<file path="config.mk">
export PLATFORM = asap7
export DESIGN_NAME = pq_check_ctrl_flat
export DESIGN_NICKNAME = d
export VERILOG_FILES = /design/src/rtl/pq_check_ctrl_if.sv /design/src/rtl/pq_check_ctrl.sv /design/src/flat_wrapper.sv
export SDC_FILE = /design/constraint.sdc
export NUM_CORES = 1
export LEC_CHECK = 0
export ABC_AREA = 1
export BUFFER_PORTS_ARGS = -buffer_cell BUFx2_ASAP7_75t_R
export CAP_MARGIN = 20
export CELL_PAD_IN_SITES_DETAIL_PLACEMENT = 0
export CELL_PAD_IN_SITES_GLOBAL_PLACEMENT = 1
export CORE_MARGIN = 1
export CORE_UTILIZATION = 42
export CORNER = TC
export CTS_CLUSTER_DIAMETER = 25
export CTS_CLUSTER_SIZE = 24
export DETAILED_ROUTE_END_ITERATION = 12
export PLACE_DENSITY = 0.79
export REMOVE_ABC_BUFFERS = 1
export SETUP_SLACK_MARGIN = 50.0
export SYNTH_ARGS = -nofsm -noshare
export SYNTH_HDL_FRONTEND = slang
export SYNTH_SLANG_ARGS = --single-unit
export TNS_END_PERCENT = 5
</file>
<file path="constraint.sdc">
# times in ps, capacitances in fF
create_clock -name clk -period 310 [get_ports clk]
set_input_delay 31 -clock clk [delete_from_list [all_inputs] [get_ports clk]]
set_output_delay 31 -clock clk [all_outputs]
set_load 0.5 [all_outputs]
</file>
<file path="src/rtl/pq_check_ctrl_if.sv">
// rtl/pq_check_ctrl_if.sv - handshake bundle between the PQ checker and the priority queue
// Purpose: groups the priority-queue insert/remove strobes and status lines.
// Ports (master = checker side):
//   pq_full  PQ -> checker  PQ cannot accept an insert this cycle
//   pq_empty PQ -> checker  PQ holds no keys
//   pq_kvo   PQ -> checker  head (minimum) key
//   pq_enq   checker -> PQ  insert strobe, pq_kvi accepted when high
//   pq_deq   checker -> PQ  remove-head strobe
//   pq_kvi   checker -> PQ  key being inserted
interface pq_check_ctrl_if #(
  parameter int KW = 8
);
  logic          pq_full;
  logic          pq_empty;
  logic [KW-1:0] pq_kvo;
  logic          pq_enq;
  logic          pq_deq;
  logic [KW-1:0] pq_kvi;

  modport master (
    input  pq_full, pq_empty, pq_kvo,
    output pq_enq, pq_deq, pq_kvi
  );

  modport slave (
    output pq_full, pq_empty, pq_kvo,
    input  pq_enq, pq_deq, pq_kvi
  );
endinterface

</file>
<file path="src/rtl/pq_check_ctrl.sv">
// rtl/pq_check_ctrl.sv - fill/drain sequencer and self-checker for a min-first priority queue
// Purpose: on start, inserts NUM_KEYS keys in descending order, then drains the
//   queue and checks that heads come out as 0,1,2,... Reports pass, a saturating
//   error count and the first failing key.
// Optional feature: define STOP_ON_ERROR_EN to end the drain at the first mismatch.
// Ports:
//   clk, rst   clock, synchronous active-high reset
//   start      1-cycle pulse, accepted only in IDLE/DONE
//   pq         pq_check_ctrl_if.master (enq/deq/kvi out, full/empty/kvo in)
//   busy       high while a run is in progress
//   done       high once the run has finished, until the next start
//   pass       valid with done: no errors seen
//   err_count  mismatches + underruns, saturating at 255
//   fail_key   head key seen at the first mismatch, 0 if none
module pq_check_ctrl #(
  parameter int KW       = 8,
  parameter int NUM_KEYS = 16,
  parameter int SETTLE   = 1
) (
  input  logic                   clk,
  input  logic                   rst,
  input  logic                   start,
  pq_check_ctrl_if.master        pq,
  output logic                   busy,
  output logic                   done,
  output logic                   pass,
  output logic [7:0]             err_count,
  output logic [KW-1:0]          fail_key
);

  // One extra bit so idx/count can represent NUM_KEYS == 2**KW.
  localparam int CW = KW + 1;
  localparam int SW = (SETTLE < 2) ? 1 : $clog2(SETTLE);

  typedef enum logic [2:0] {IDLE, FILL, FWAIT, CHK, DWAIT, DONE} state_t;

  state_t        state;
  logic [CW-1:0] idx;
  logic [CW-1:0] count;
  logic [SW-1:0] settle_cnt;
  logic          key_match;
  logic [7:0]    err_inc;

  assign key_match = (pq.pq_kvo == count[KW-1:0]);
  assign err_inc   = (err_count == 8'hFF) ? err_count : err_count + 8'd1;

  // Strobes follow the state; enq also yields to pq_full in the same cycle
  // so a stalled insert never leaks through.
  always_comb begin
    pq.pq_enq = (state == FILL) && !pq.pq_full;
    pq.pq_kvi = (state == FILL) ? (KW'(NUM_KEYS - 1) - idx[KW-1:0]) : '0;
`ifdef STOP_ON_ERROR_EN
    pq.pq_deq = (state == CHK) && !pq.pq_empty && key_match;
`else
    pq.pq_deq = (state == CHK) && !pq.pq_empty;
`endif
  end

  always_ff @(posedge clk) begin
    if (rst) begin
      state      <= IDLE;
      idx        <= '0;
      count      <= '0;
      settle_cnt <= '0;
      busy       <= 1'b0;
      done       <= 1'b0;
      pass       <= 1'b0;
      err_count  <= '0;
      fail_key   <= '0;
    end else begin
      case (state)
        IDLE, DONE: begin
          if (start) begin
            state      <= FILL;
            busy       <= 1'b1;
            done       <= 1'b0;
            pass       <= 1'b0;
            err_count  <= '0;
            fail_key   <= '0;
            idx        <= '0;
            count      <= '0;
            settle_cnt <= '0;
          end
        end

        FILL: begin
          if (!pq.pq_full) begin
            idx <= idx + 1'b1;
            if (idx == CW'(NUM_KEYS - 1)) begin
              state      <= FWAIT;
              count      <= '0;
              settle_cnt <= '0;
            end
          end
        end

        FWAIT, DWAIT: begin
          if (settle_cnt == SW'(SETTLE - 1)) begin
            settle_cnt <= '0;
            state      <= CHK;
          end else begin
            settle_cnt <= settle_cnt + 1'b1;
          end
        end

        CHK: begin
          if (pq.pq_empty) begin
            // Underrun: queue ran dry before all keys were removed.
            err_count <= err_inc;
            state     <= DONE;
            busy      <= 1'b0;
            done      <= 1'b1;
            pass      <= 1'b0;
          end else begin
            if (!key_match) begin
              err_count <= err_inc;
              if (err_count == 8'd0) fail_key <= pq.pq_kvo;
            end
`ifdef STOP_ON_ERROR_EN
            if (!key_match) begin
              state <= DONE;
              busy  <= 1'b0;
              done  <= 1'b1;
              pass  <= 1'b0;
            end else
`endif
            begin
              count <= count + 1'b1;
              if (count == CW'(NUM_KEYS - 1)) begin
                state <= DONE;
                busy  <= 1'b0;
                done  <= 1'b1;
                // err_count updates this same edge, so fold in this check.
                pass  <= (err_count == 8'd0) && key_match;
              end else begin
                state <= DWAIT;
              end
            end
          end
        end

        default: state <= IDLE;
      endcase
    end
  end

endmodule
</file>
<file path="src/flat_wrapper.sv">
// flat-port wrapper written by rule: the top's interface ports become plain ports
module pq_check_ctrl_flat 
#(
  parameter int KW       = 8,
  parameter int NUM_KEYS = 16,
  parameter int SETTLE   = 1
)
  (clk, rst, start, busy, done, pass, err_count, fail_key, pq_pq_full, pq_pq_empty, pq_pq_kvo, pq_pq_enq, pq_pq_deq, pq_pq_kvi);
  pq_check_ctrl_if #(.KW(KW)) pq_i ();
  input  logic clk;
  input  logic rst;
  input  logic start;
  output logic busy;
  output logic done;
  output logic pass;
  output logic [7:0] err_count;
  output logic [KW-1:0] fail_key;
  input wire logic [$bits(pq_i.pq_full)-1:0] pq_pq_full;
  input wire logic [$bits(pq_i.pq_empty)-1:0] pq_pq_empty;
  input wire logic [$bits(pq_i.pq_kvo)-1:0] pq_pq_kvo;
  output wire logic [$bits(pq_i.pq_enq)-1:0] pq_pq_enq;
  output wire logic [$bits(pq_i.pq_deq)-1:0] pq_pq_deq;
  output wire logic [$bits(pq_i.pq_kvi)-1:0] pq_pq_kvi;
  assign pq_i.pq_full = pq_pq_full;
  assign pq_i.pq_empty = pq_pq_empty;
  assign pq_i.pq_kvo = pq_pq_kvo;
  assign pq_pq_enq = pq_i.pq_enq;
  assign pq_pq_deq = pq_i.pq_deq;
  assign pq_pq_kvi = pq_i.pq_kvi;
  pq_check_ctrl #(.KW(KW), .NUM_KEYS(NUM_KEYS), .SETTLE(SETTLE)) u_core (.clk(clk), .rst(rst), .start(start), .pq(pq_i), .busy(busy), .done(done), .pass(pass), .err_count(err_count), .fail_key(fail_key));
endmodule
</file>
# ---- Word level (Yosys, flattened, before mapping)
# Index checks and enable logic that the tools add are counted.
# W data, S select, Z words.
dict set report op_classes {
  muxes 39
  n_eq_ne 18
  n_reduce_logical 20
  addsub 5
}
# cell n
set op_table {}
lappend op_table {{$mux W8} 8}
lappend op_table {{$mux W9} 5}
lappend op_table {{$pmux W8 S2} 2}
lappend op_table {{$pmux W9 S3} 1}
lappend op_table {{$add A9 B1 Y9 const B} 2}
lappend op_table {{$eq A9 B4 Y1 const B} 2}
lappend op_table {{$pmux W9 S2} 1}
lappend op_table {{$mux W3} 5}
lappend op_table {{$ne A2 B2 Y1 const B} 7}
lappend op_table {{$mux W1} 12}
lappend op_table {{$pmux W3 S4} 1}
lappend op_table {{$reduce_and A5 Y1} 2}
lappend op_table {{$reduce_and A3 Y1} 3}
lappend op_table {{$add A8 B1 Y8 const B} 1}
lappend op_table {{$eq A8 B8 Y1} 1}
lappend op_table {{$eq A8 B8 Y1 const B} 1}
lappend op_table {{$logic_not A8 Y1} 1}
lappend op_table {{$reduce_and A4 Y1} 2}
lappend op_table {{$sub A4 B8 Y8 const A} 1}
lappend op_table {{$eq A3 B2 Y1 const B} 2}
lappend op_table {{$eq A3 B3 Y1 const B} 2}
lappend op_table {{$ne A3 B3 Y1 const B} 2}
lappend op_table {{$pmux W1 S2} 3}
lappend op_table {{$reduce_bool A3 Y1} 2}
lappend op_table {{8 further kinds} 13}
dict set report word_totals {
  elab_cells 91
  reg_bits 41
  inputBits 13
}

# ---- Logic depth before layout (Yosys ltp)
# Gate-level depths: netlist (run 1).
dict set report depth {
  ltp_word 5
  mapped_depth 9
  mapped_depth_nobuf 9
}

# ---- Worst setup path after synthesis (run 1)
# OpenSTA, ideal clock, no wires.
dict set report synth_timing {
  path_kind {reg2reg}
  start {register u_core.state[2]}
  end {register u_core.idx[0]}
  required_time_ps 289.8
  path_stages_with_launch 9
  slack_ps 11.9
  arrival_time_ps 277.9
  synth_period_minus_slack_ps 298.1
  n_path_buf 0
  setup_time_ps 20.2
  cell_sequence {DFFHQNx1 -> NAND2x2 -> NOR2x2 -> NAND2x2 -> OAI21x1 -> NOR2x2 -> INVx6 -> NAND2x1 -> AND3x2}
}
dict set report synth_between {
  elab_chain_cells 4
  word_cells_on_any_way 9
}
# item line_no
set synth_rtl {}
lappend synth_rtl {{from (decl)} pq_check_ctrl.sv:37} ;# state_t state;
lappend synth_rtl {{from (signal assigned)} pq_check_ctrl.sv:61} ;# state <= IDLE;
lappend synth_rtl {{from (signal assigned)} pq_check_ctrl.sv:74} ;# state <= FILL;
lappend synth_rtl {{from (signal assigned)} pq_check_ctrl.sv:90} ;# state <= FWAIT;
lappend synth_rtl {{$eq A3 B3 Y1 / $logic_not A3 Y1 (equally long branches)} pq_check_ctrl.sv:71} ;# case (state)
lappend synth_rtl {{$reduce_or A2 Y1} pq_check_ctrl.sv:71}
lappend synth_rtl {{$ne A2 B2 Y1 (no line) / $reduce_bool A2 Y1 (equally long branches)} n/a}
lappend synth_rtl {{$reduce_and A3 Y1 (no line)} n/a}
lappend synth_rtl {{to (signal assigned)} pq_check_ctrl.sv:88} ;# idx <= idx + 1'b1;
lappend synth_rtl {{to (decl)} pq_check_ctrl.sv:38} ;# logic [CW-1:0] idx;
# Several ways; a longest one is shown, not always the timed one.
# A chain may end at the register's enable or synchronous reset.

# ---- Worst setup path in the final report (run 1)
dict set report layout_timing {
  start {register u_core.state[0]}
  end {output pq_pq_kvi[6]}
}
dict set report layout_between {
  elab_chain_cells 2
}
# item line_no
set layout_rtl {}
lappend layout_rtl {{$eq A3 B1 Y1} pq_check_ctrl.sv:51} ;# pq.pq_kvi = (state == FILL) ? (KW'(NUM_KEYS - 1) - idx[KW-1:0]) : '0;
lappend layout_rtl {{$mux W8} pq_check_ctrl.sv:51}
lappend layout_rtl {{to (decl)} flat_wrapper.sv:23} ;# output wire logic [$bits(pq_i.pq_kvi)-1:0] pq_pq_kvi;
# No other way between the ends.

==> results of run 1 <==
-- metrics by stage --
stage,setup slack [ps],std cells
2_1_floorplan,-15.2,366
3_3_place_gp,21.6,497
3_5_place_dp,17.0,497
4_1_cts,24.3,511
5_1_grt,12.6,518
6_report,24.4,518
-- placed cells by master (no fill, tap or decap), types with 16 or more instances in the layout --
master    count
AND2x2       16
AO21x1       21
AOI21x1      42
BUFx2        46
BUFx3        25
DFFHQNx1     40
INVx1        48
NAND2x1      49
NAND3x1      20
NOR2x1       36
OA21x2       16
OAI21x1      18
-- layout make-up --
cell class | instances | share of cell area (%)
Sequential cell | 40 | 22.1
Clock buffer | 7 | 1.21
Tap cell | 76 | 4.20
Timing Repair Buffer | 69 | 10.8
Multi-Input combinational cell | 272 | 56.8
Inverter | 54 | 4.91
-- kinds of logic (layout without fill, tap and decap cells) --
logic type,Yosys count,count (layout),share of synthesized area [%]
buffers and inverters,70,130,8.35
AO/OA/AOI/OAI,99,99,23.6
flip-flops,40,40,25.7
AND/OR/NAND/NOR,152,152,34.9
XOR/XNOR,21,21,7.42
-- flip-flops by register name (all words and copies together) (netlist names) --
name              flops
u_core.count          9
u_core.pass           1
u_core.fail_key       8
u_core.state          3
u_core.err_count      8
u_core.done           1
u_core.busy           1
u_core.idx            9
-- synthesized netlist by cell type --
| master | number | share of area [%] |
|---|---|---|
| AO21x1 | 22 | 4.2 |
| NOR2x2 | 5 | 1.6 |
| OR4x1 | 2 | 0.45 |
| AOI211x1 | 1 | 0.39 |
| AND2x2 | 16 | 3.1 |
| XNOR2x2 | 8 | 2.8 |
| AND3x2 | 1 | 0.22 |
| BUFx6f | 1 | 0.32 |
| AOI21x1 | 42 | 11 |
| DFFHQNx1 | 40 | 26 |
| NOR3x2 | 1 | 0.64 |
| INVx3 | 2 | 0.32 |
| INVx1 | 50 | 4.8 |
| NAND2x2 | 2 | 0.64 |
| NOR2x1 | 37 | 7.1 |
| NAND3x1 | 20 | 7.1 |
| NAND3x2 | 1 | 0.64 |
| AND4x1 | 1 | 0.22 |
| OA21x2 | 16 | 3.6 |
| BUFx3 | 3 | 0.58 |
| XOR2x2 | 13 | 4.6 |
| NOR3x1 | 3 | 1.1 |
| INVx2 | 1 | 0.13 |
| OR3x1 | 2 | 0.39 |
| BUFx2 | 12 | 1.9 |
| OAI21x1 | 18 | 4.6 |
| NAND2x1 | 49 | 9.4 |
| AND3x1 | 12 | 2.3 |
| INVx6 | 1 | 0.26 |
-- layer usage --
metal / global-route usage [%] / up-vias
M3: 13.7 / 105
M5: 2.01 / 0
M7: 0 / -
M4: 1.66 / 29
M6: 0 / 0
M2: 14.8 / 1678
M1: - / 1338
-- worst paths after layout --
kind	startpoint	to	cells past startpoint
min reg2reg	u_core.idx[1]	u_core.idx[1]	1
max	u_core.state[0]	pq_pq_kvi[6]	7
max reg2reg	u_core.idx[0]	u_core.count[5]	8
min	rst	u_core.fail_key[0]	2
-- power by group --
group	switching (mW)	internal, mW
logic	0.185	0.115
clock network	0.0501	0.0331
registers	0.00765	0.168
-- timing repair --
action                     CTS  global route
gates resized for setup      5            10
setup endpoints to repair   47            48
setup buffers                7             7
gates cloned                 0             0
pin swaps                    3             5
-- critical path: cells and delay by family, from the launching register on --
kind,cells,cell delay [ps]
buffers and inverters,3,51
AO/OA/AOI/OAI,1,21
AND/OR/NAND/NOR,3,60
flip-flops,1,68
==> run metrics, run 1 <==
RSZ-0062 raised after global routing=true; die area=approximately 150 um^2; Final Hold Slack=13.6 ps; setup TNS=0 ps; pin count of the biggest net entering global routing=18; CTS Sinks=40; crit-path max FO=7; Critical Path Max Stage Delay=68 ps; GRT Overall Usage=approximately 6.6%; DP Wirelength=636 um; vias after detailed routing=3150; M2 wire length=around 350 um; CTS tree=done; slowest cell on the critical path=DFFHQNx1; Peak Freq=3.50 GHz; area of the mapped netlist=45.4 um^2; crit path kind=flop to output pin; mean post-synth cell area=0.119 um^2; register area share after synthesis=25.7%; Slew @ Worst Pin=98.7 ps; flops & latches, synth=40; overall power=0.559 mW; Clock Pin Slew Worst Setup and Hold Paths=38 ps; skew final=5.01 ps; Core Footprint=106 um^2; Worst setup EP type=output pin; DRT Pass-1 Iters=3; register area=11.7 um^2; Worst-Skew Late Latency=54 ps; WP data arrival=255 ps; post-synthesis instance total=between 300 and 400; die height=12.4 um; share of post-route cells with drive strength above 1=approximately a third; Die Wd=12.4 um; Rows=38; hold_buf cts=0; max layer used=M5; Avg WL per Cell=1.60 um; final count of hold timing violations=0; Static Leakage=between 40 and 50 nW; Yosys warnings=1; number of vias per cell=6.08; MaxCap Viol Count=0; Iteration-0 DRC Markers=36; Root Driver=BUFx2; slew margin rel.=between 60% and 70%; port buffer count=41; Hold WC Path Type=primary input to flop; starting density of the core=between 40 and 50%; Final period util=92.1%; status=finished clean; vias in the first global route=2996; Multi-input gate area=~30 um^2; CTS Buf Count=5; Placed Area=50.5 um^2; max-slew violations=0; maximum VDD drop=4.82 mV; PwrDens=10600 nW/um^2; Layout Area Growth over Synthesis=16.3%; fin crit period=roughly 290 ps; library cells used by synthesis=29; DRC=0; post-route ant nets=0; Routed WL=830 um; CP startpoint kind=flop; M3 wire length=between 400 and 500 um; Ports=42; Layout Nets=455; M4 WL=44 um; GRT Residual Overflow=0; first-pass GRT wire length=between 1000 and 1500 um; Finished Cell Area=about 53 um^2; n_diodes=0; Fill cells=600; final core occ=49.7%; GP Congestion=0.535; H-tree levels=2; Register-to-Register Setup Slack=28 ps; endpoints failing setup=0; CTS max path bufs=2; CP Cell Sequence=INVx3 > NAND2x2 > NOR2x2 > INVx4 > AO21x1 > NOR2x1 > BUFx3; Worst EP required=279 ps
No activity file was read; power rests on OpenSTA's default activity.
==> run 2, diff against run 1 <==
- CORE_ASPECT_RATIO: unset -> 1.4
- CORE_MARGIN: 1 -> 2
- SETUP_SLACK_MARGIN: 50.0 -> 10.0
==> run 2 against run 1 <==
  * Wire length increased by 6.5%
  * Maximum frequency shrank 2.0%
  * Clock skew down 1.1 ps
  * Critical endpoint is now pq_pq_deq
  * Highest routed layer unchanged
  * Cell count up 1.7%
  * Global-route usage shrank 1.4 points
  * Sequential power barely moved
  * Die area up 36%
  * First-iteration DRC count up 11%
==> run metrics, run 2 (synthesized netlist as in run 1, its figures left out) <==
GP Congestion=0.527; die height=between 15 and 20 um; Finished Cell Area=~53 um^2; final count of hold timing violations=0; Routed WL=884 um; PwrDens=10500 nW/um^2; Peak Freq=3.43 GHz; Root Driver=BUFx4; Layout Area Growth over Synthesis=16.2%; CTS Buf Count=5; n_diodes=0; slew margin rel.=68.2%; M2 Usage GRT=10.1%; crit path kind=flop to output pin; max-slew violations=0; Placed Area=roughly 51 um^2; most frequent cells in the layout=49 x INVx1, 49 x NAND2x1, 43 x BUFx2; Worst-Skew Late Latency=roughly 57 ps; DP Wirelength=697 um; Iteration-0 DRC Markers=40; Ports=42; starting density of the core=44.0%; Critical Path Max Stage Delay=64 ps; overall power=roughly 0.56 mW; CP Cell Sequence=INVx3 > NAND2x2 > BUFx6f > NOR2x2 > NAND2x1 > INVx2 > BUFx2; share of post-route cells with drive strength above 1=32.1%; Layout Nets=451; Net Sw Power=0.242 mW; CTS tree=done; Final period util=94.0%; GRT Residual Overflow=0; Slew @ Worst Pin=slightly above 100 ps; pin count of the biggest net entering global routing=18; vias after detailed routing=between 3000 and 4000; GRT Overall Usage=5.24%; H-tree levels=2; Internal Power=~0.31 mW; register share of total power=31.7%; DRC=0; Worst setup EP type=output pin; Die Wd=about 13 um; number of vias per cell=between 5 and 6; Core Footprint=roughly 100 um^2; MaxCap Viol Count=0; Hold WC Path Type=primary input to flop; setup TNS=0 ps; Post-Place Cells=511; CTS max path bufs=2; Finished Layout Cells=between 500 and 600; r2r endpoint=u_core.err_count[4]; Avg WL per Cell=1.68 um; Rows=44; final core occ=51.1%; GR peak layer=M3; endpoints failing setup=0; fin crit period=292 ps; M4 Use GR=2.03%; DRT Pass-1 Iters=3; RSZ-0062 raised after global routing=true; Fill cells=605; M3 usage=11.6%; hold_buf cts=0; switching share of power=43.6%; slowest cell on the critical path=DFFHQNx1; CP startpoint kind=flop; first-pass GRT wire length=1440 um; die area=208 um^2; crit path to=pq_pq_deq; vias in the first global route=3091; status=finished clean; Worst EP required=279 ps; CTS Sinks=40; FF-to-FF Start=u_core.state[0]; Clock Pin Slew Worst Setup and Hold Paths=23 ps; port buffer count=41; Gate power share=a little over 50%; R2R cell count=9; CP Launch Point=u_core.state[0]; Static Leakage=47.8 nW; post-route ant nets=0; Regs by FF count=u_core.count: 9 flops, u_core.idx: 9 flops; Clock Power Share=16.8%; WP data arrival=261 ps; crit-path max FO=4; Register-to-Register Setup Slack=just over 20 ps; maximum VDD drop=3.09 mV; skew final=3.90 ps
[run 2: cell types whose count changed in the layout (fill, tap and decap cells not counted), sizes merged]
cell / change
BUF: -3
[run 2: per-layer routing]
layer  part of all wire [%]  wire [um]  vias up
M7                        0          0        -
M4                      6.6         58       26
M5                      3.1         27        0
M1                        -          -     1331
M2                       38        336     1676
M3                       52        462       85
M6                        0          0        0
[run 2: layout make-up]
type | instances | area (um^2) | share of cell area, %
Clock buffer | 8 | 0.773 | 1.46
Inverter | 54 | 2.52 | 4.78
Multi-Input combinational cell | 272 | 29.9 | 56.8
Sequential cell | 40 | 11.7 | 22.1
Tap cell | 88 | 2.57 | 4.86
Timing Repair Buffer | 65 | 5.29 | 10.0
[run 2: repair_timing]
item | in CTS | in global routing
setup endpoints to repair | 3 | 8
gates resized for setup | 0 | 2
pin swaps | 1 | 1
setup buffers | 5 | 3
[run 2: power by group through the flow]
stage / sequential, mW / combinational (mW) / clock, mW
after detailed placement: 0.184 / 0.265 / 0
after floorplan: 0.183 / 0.196 / 0
final: 0.176 / 0.287 / 0.0932
after CTS: 0.176 / 0.278 / 0.0947
after global placement: 0.184 / 0.264 / 0
after global routing: 0.177 / 0.302 / 0.0995
[run 2: how the worst min path moves through the flow]
stage             startpoint                 end  slack (ps)  depth (start not counted)
3_5_place_dp     u_core.busy         u_core.busy          58                          1
3_3_place_gp   u_core.idx[1]       u_core.idx[1]          58                          1
5_1_grt         pq_pq_kvo[4]  u_core.fail_key[4]          16                          4
2_1_floorplan            rst     u_core.count[0]          26                          1
6_report        pq_pq_kvo[3]  u_core.fail_key[3]          16                          4
4_1_cts         pq_pq_kvo[3]  u_core.fail_key[3]          16                          4
[run 2: worst max-delay path: cells and delay by family, from the launching register on]
family,cells,cell delay (ps)
AND/OR/NAND/NOR,3,59
flip-flops,1,64
buffers and inverters,4,80
[run 2: metrics by stage]
| stage | worst slack (ps) | hold WS (ps) |
|---|---|---|
| CTS | 9.65 | 15.6 |
| finish | 18.5 | 16.2 |
| detailed placement | 18.6 | 57.9 |
| global route | 7.70 | 15.6 |
| floorplan | -15.2 | 25.7 |
| global placement | 21.3 | 57.6 |
==> run 3, diff against run 2 <==
- CORE_MARGIN: 2 -> 1.5
- MAX_ROUTING_LAYER: unset -> M5
- REMOVE_ABC_BUFFERS: 1 -> unset
==> run 3 against run 2 <==
  * Cell count grew 0.38%
  * Clock-buffer cell count shrank 1
  * Die area shrank 13%
  * Register-to-register slack is essentially flat
  * Critical path depth grew 4
  * Setup slack gained 2.0 ps
  * Flip-flop and latch count is the same
  * Maximum frequency grew 0.71%
  * Via count grew 0.32%
  * Wire length shrank 4.4%
  * Sequential share of layout area shrank 0.091 points
  * Global-route usage grew 2.5 points
  * Largest power group unchanged
==> run metrics, run 3 (synthesized netlist as in run 1, its figures left out) <==
status=finished clean; CP startpoint kind=flop; MaxCap Viol Count=0; Placed Area=about 50 um^2; Layout Area Growth over Synthesis=16.7%; WP data arrival=335 ps; PwrDens=10800 nW/um^2; Gate power share=51.7%; vias in the first global route=2961; die area=180 um^2; Finished Layout Cells=between 500 and 600; Hold WC Path Type=primary input to flop; Post-Place Cells=512; Ports=42; die height=15.3 um; port buffer count=41; Synth Net Count=395; Finished Cell Area=53.0 um^2; DRC=0; Avg WL per Cell=1.60 um; CTS Buf Count=5; CP Launch Point=u_core.state[0]; H-tree levels=2; register share of total power=30.8%; R2R cell count=11; post-route ant nets=0; slew margin rel.=around two thirds; vias after detailed routing=around 3100; max-slew violations=0; CTS max path bufs=2; GRT Overall Usage=7.69%; Peak Freq=3.45 GHz; final core occ=between 40 and 50%; Core Footprint=about 110 um^2; maximum VDD drop=~2.9 mV; pin count of the biggest net entering global routing=22; Layout Nets=451; Routed WL=845 um; Slew @ Worst Pin=101 ps; Final period util=93.4%; Worst-Skew Late Latency=57 ps; crit path kind=flop to flop; most frequent cells in the layout=50 x INVx1, 48 x NAND2x1, 42 x AOI21x1, 42 x BUFx2, 40 x DFFHQNx1; fin crit period=289 ps; fin worst setup slack=20.5 ps; Iteration-0 DRC Markers=56; first-pass GRT wire length=1400 um; Rows=45; Internal Power=0.329 mW; Register-to-Register Setup Slack=21 ps; skew final=3.62 ps; Root Driver=BUFx4; starting density of the core=42.7%; Worst EP required=356 ps; endpoints failing setup=0; final count of hold timing violations=0; DRT Pass-1 Iters=2; Worst setup EP type=flop; crit path to=u_core.idx[0]; Clock Pin Slew Worst Setup and Hold Paths=25 ps; n_diodes=0; most common cell after layout, fill and taps aside=INVx1; crit-path max FO=9; DP Wirelength=673 um; GP Congestion=~0.56; CTS tree=done; Clock Power Share=17.5%; number of vias per cell=a little under 6; setup TNS=0 ps; switching share of power=42.5%; share of post-route cells with drive strength above 1=32.1%; pre-CTS worst setup slack=18.1 ps; CTS Sinks=40; HP Start=rst; Die Wd=11.8 um; Regs by FF count=u_core.count: 9 flops, u_core.idx: 9 flops; RSZ-0062 raised after global routing=true; Net Sw Power=~0.24 mW; GRT Residual Overflow=0; Static Leakage=47.7 nW; FF-to-FF Start=u_core.state[0]; r2r endpoint=u_core.idx[0]
==> run 3: metal layers <==
layer / up-vias / global-route usage, % / wire [um]
M7: - / - / 0
M6: 0 / - / 0
M5: 0 / 1.84 / 25
M4: 28 / 1.68 / 58
M3: 106 / 12.7 / 444
M2: 1663 / 12.3 / 316
M1: 1331 / - / -
==> run 3: how the worst min path moves through the flow <==
stage	depth (start not counted)	endpoint	slack, ps
2_1_floorplan	3	u_core.idx[2]	53
3_3_place_gp	1	u_core.idx[1]	57
3_5_place_dp	1	u_core.idx[1]	57
4_1_cts	2	u_core.err_count[1]	2
5_1_grt	2	u_core.err_count[3]	3
6_report	2	u_core.err_count[6]	5
==> run 3: final cells by class <==
class | count | area [um^2]
timing repair buffer | 65 | 5.32
tap | 90 | 2.62
clock inverter | 1 | 0.0729
multi-input combinational | 272 | 30.0
inverter | 54 | 2.51
clock buffer | 7 | 0.787
fill | 589 | 53.3
sequential | 40 | 11.7
==> run 3: worst max-delay path: stages (launching register included) <==
cell and delay, ps:
DFFHQNx1 63, INVx3 15, NAND2x2 23, NOR2x2 19
BUFx3 23, NAND2x2 10, OAI21x1 30, NOR2x2 21
BUFx6f 21, INVx6 10, NAND2x1 11, AND3x2 29
==> run 3: stage by stage <==
| step | hold WS [ps] | power (mW) |
|---|---|---|
| global route | 3.05 | 0.595 |
| detailed placement | 57.4 | 0.448 |
| CTS | 2.42 | 0.555 |
| global placement | 56.8 | 0.447 |
| floorplan | 52.6 | 0.395 |
| finish | 5.15 | 0.572 |
==> run 3: timing repair <==
item                       in CTS  in global routing
setup buffers                   5                  4
hold buffers                    0                  0
pin swaps                       1                  3
gates resized for setup         0                  5
setup endpoints to repair       8                 19
==> run 3: power by group through the flow <==
stage	clock (mW)	combinational (mW)	sequential (mW)
finish	0.100	0.296	0.176
floorplan	0	0.212	0.183
global placement	0	0.263	0.184
detailed placement	0	0.264	0.184
CTS	0.102	0.276	0.176
global route	0.107	0.312	0.177
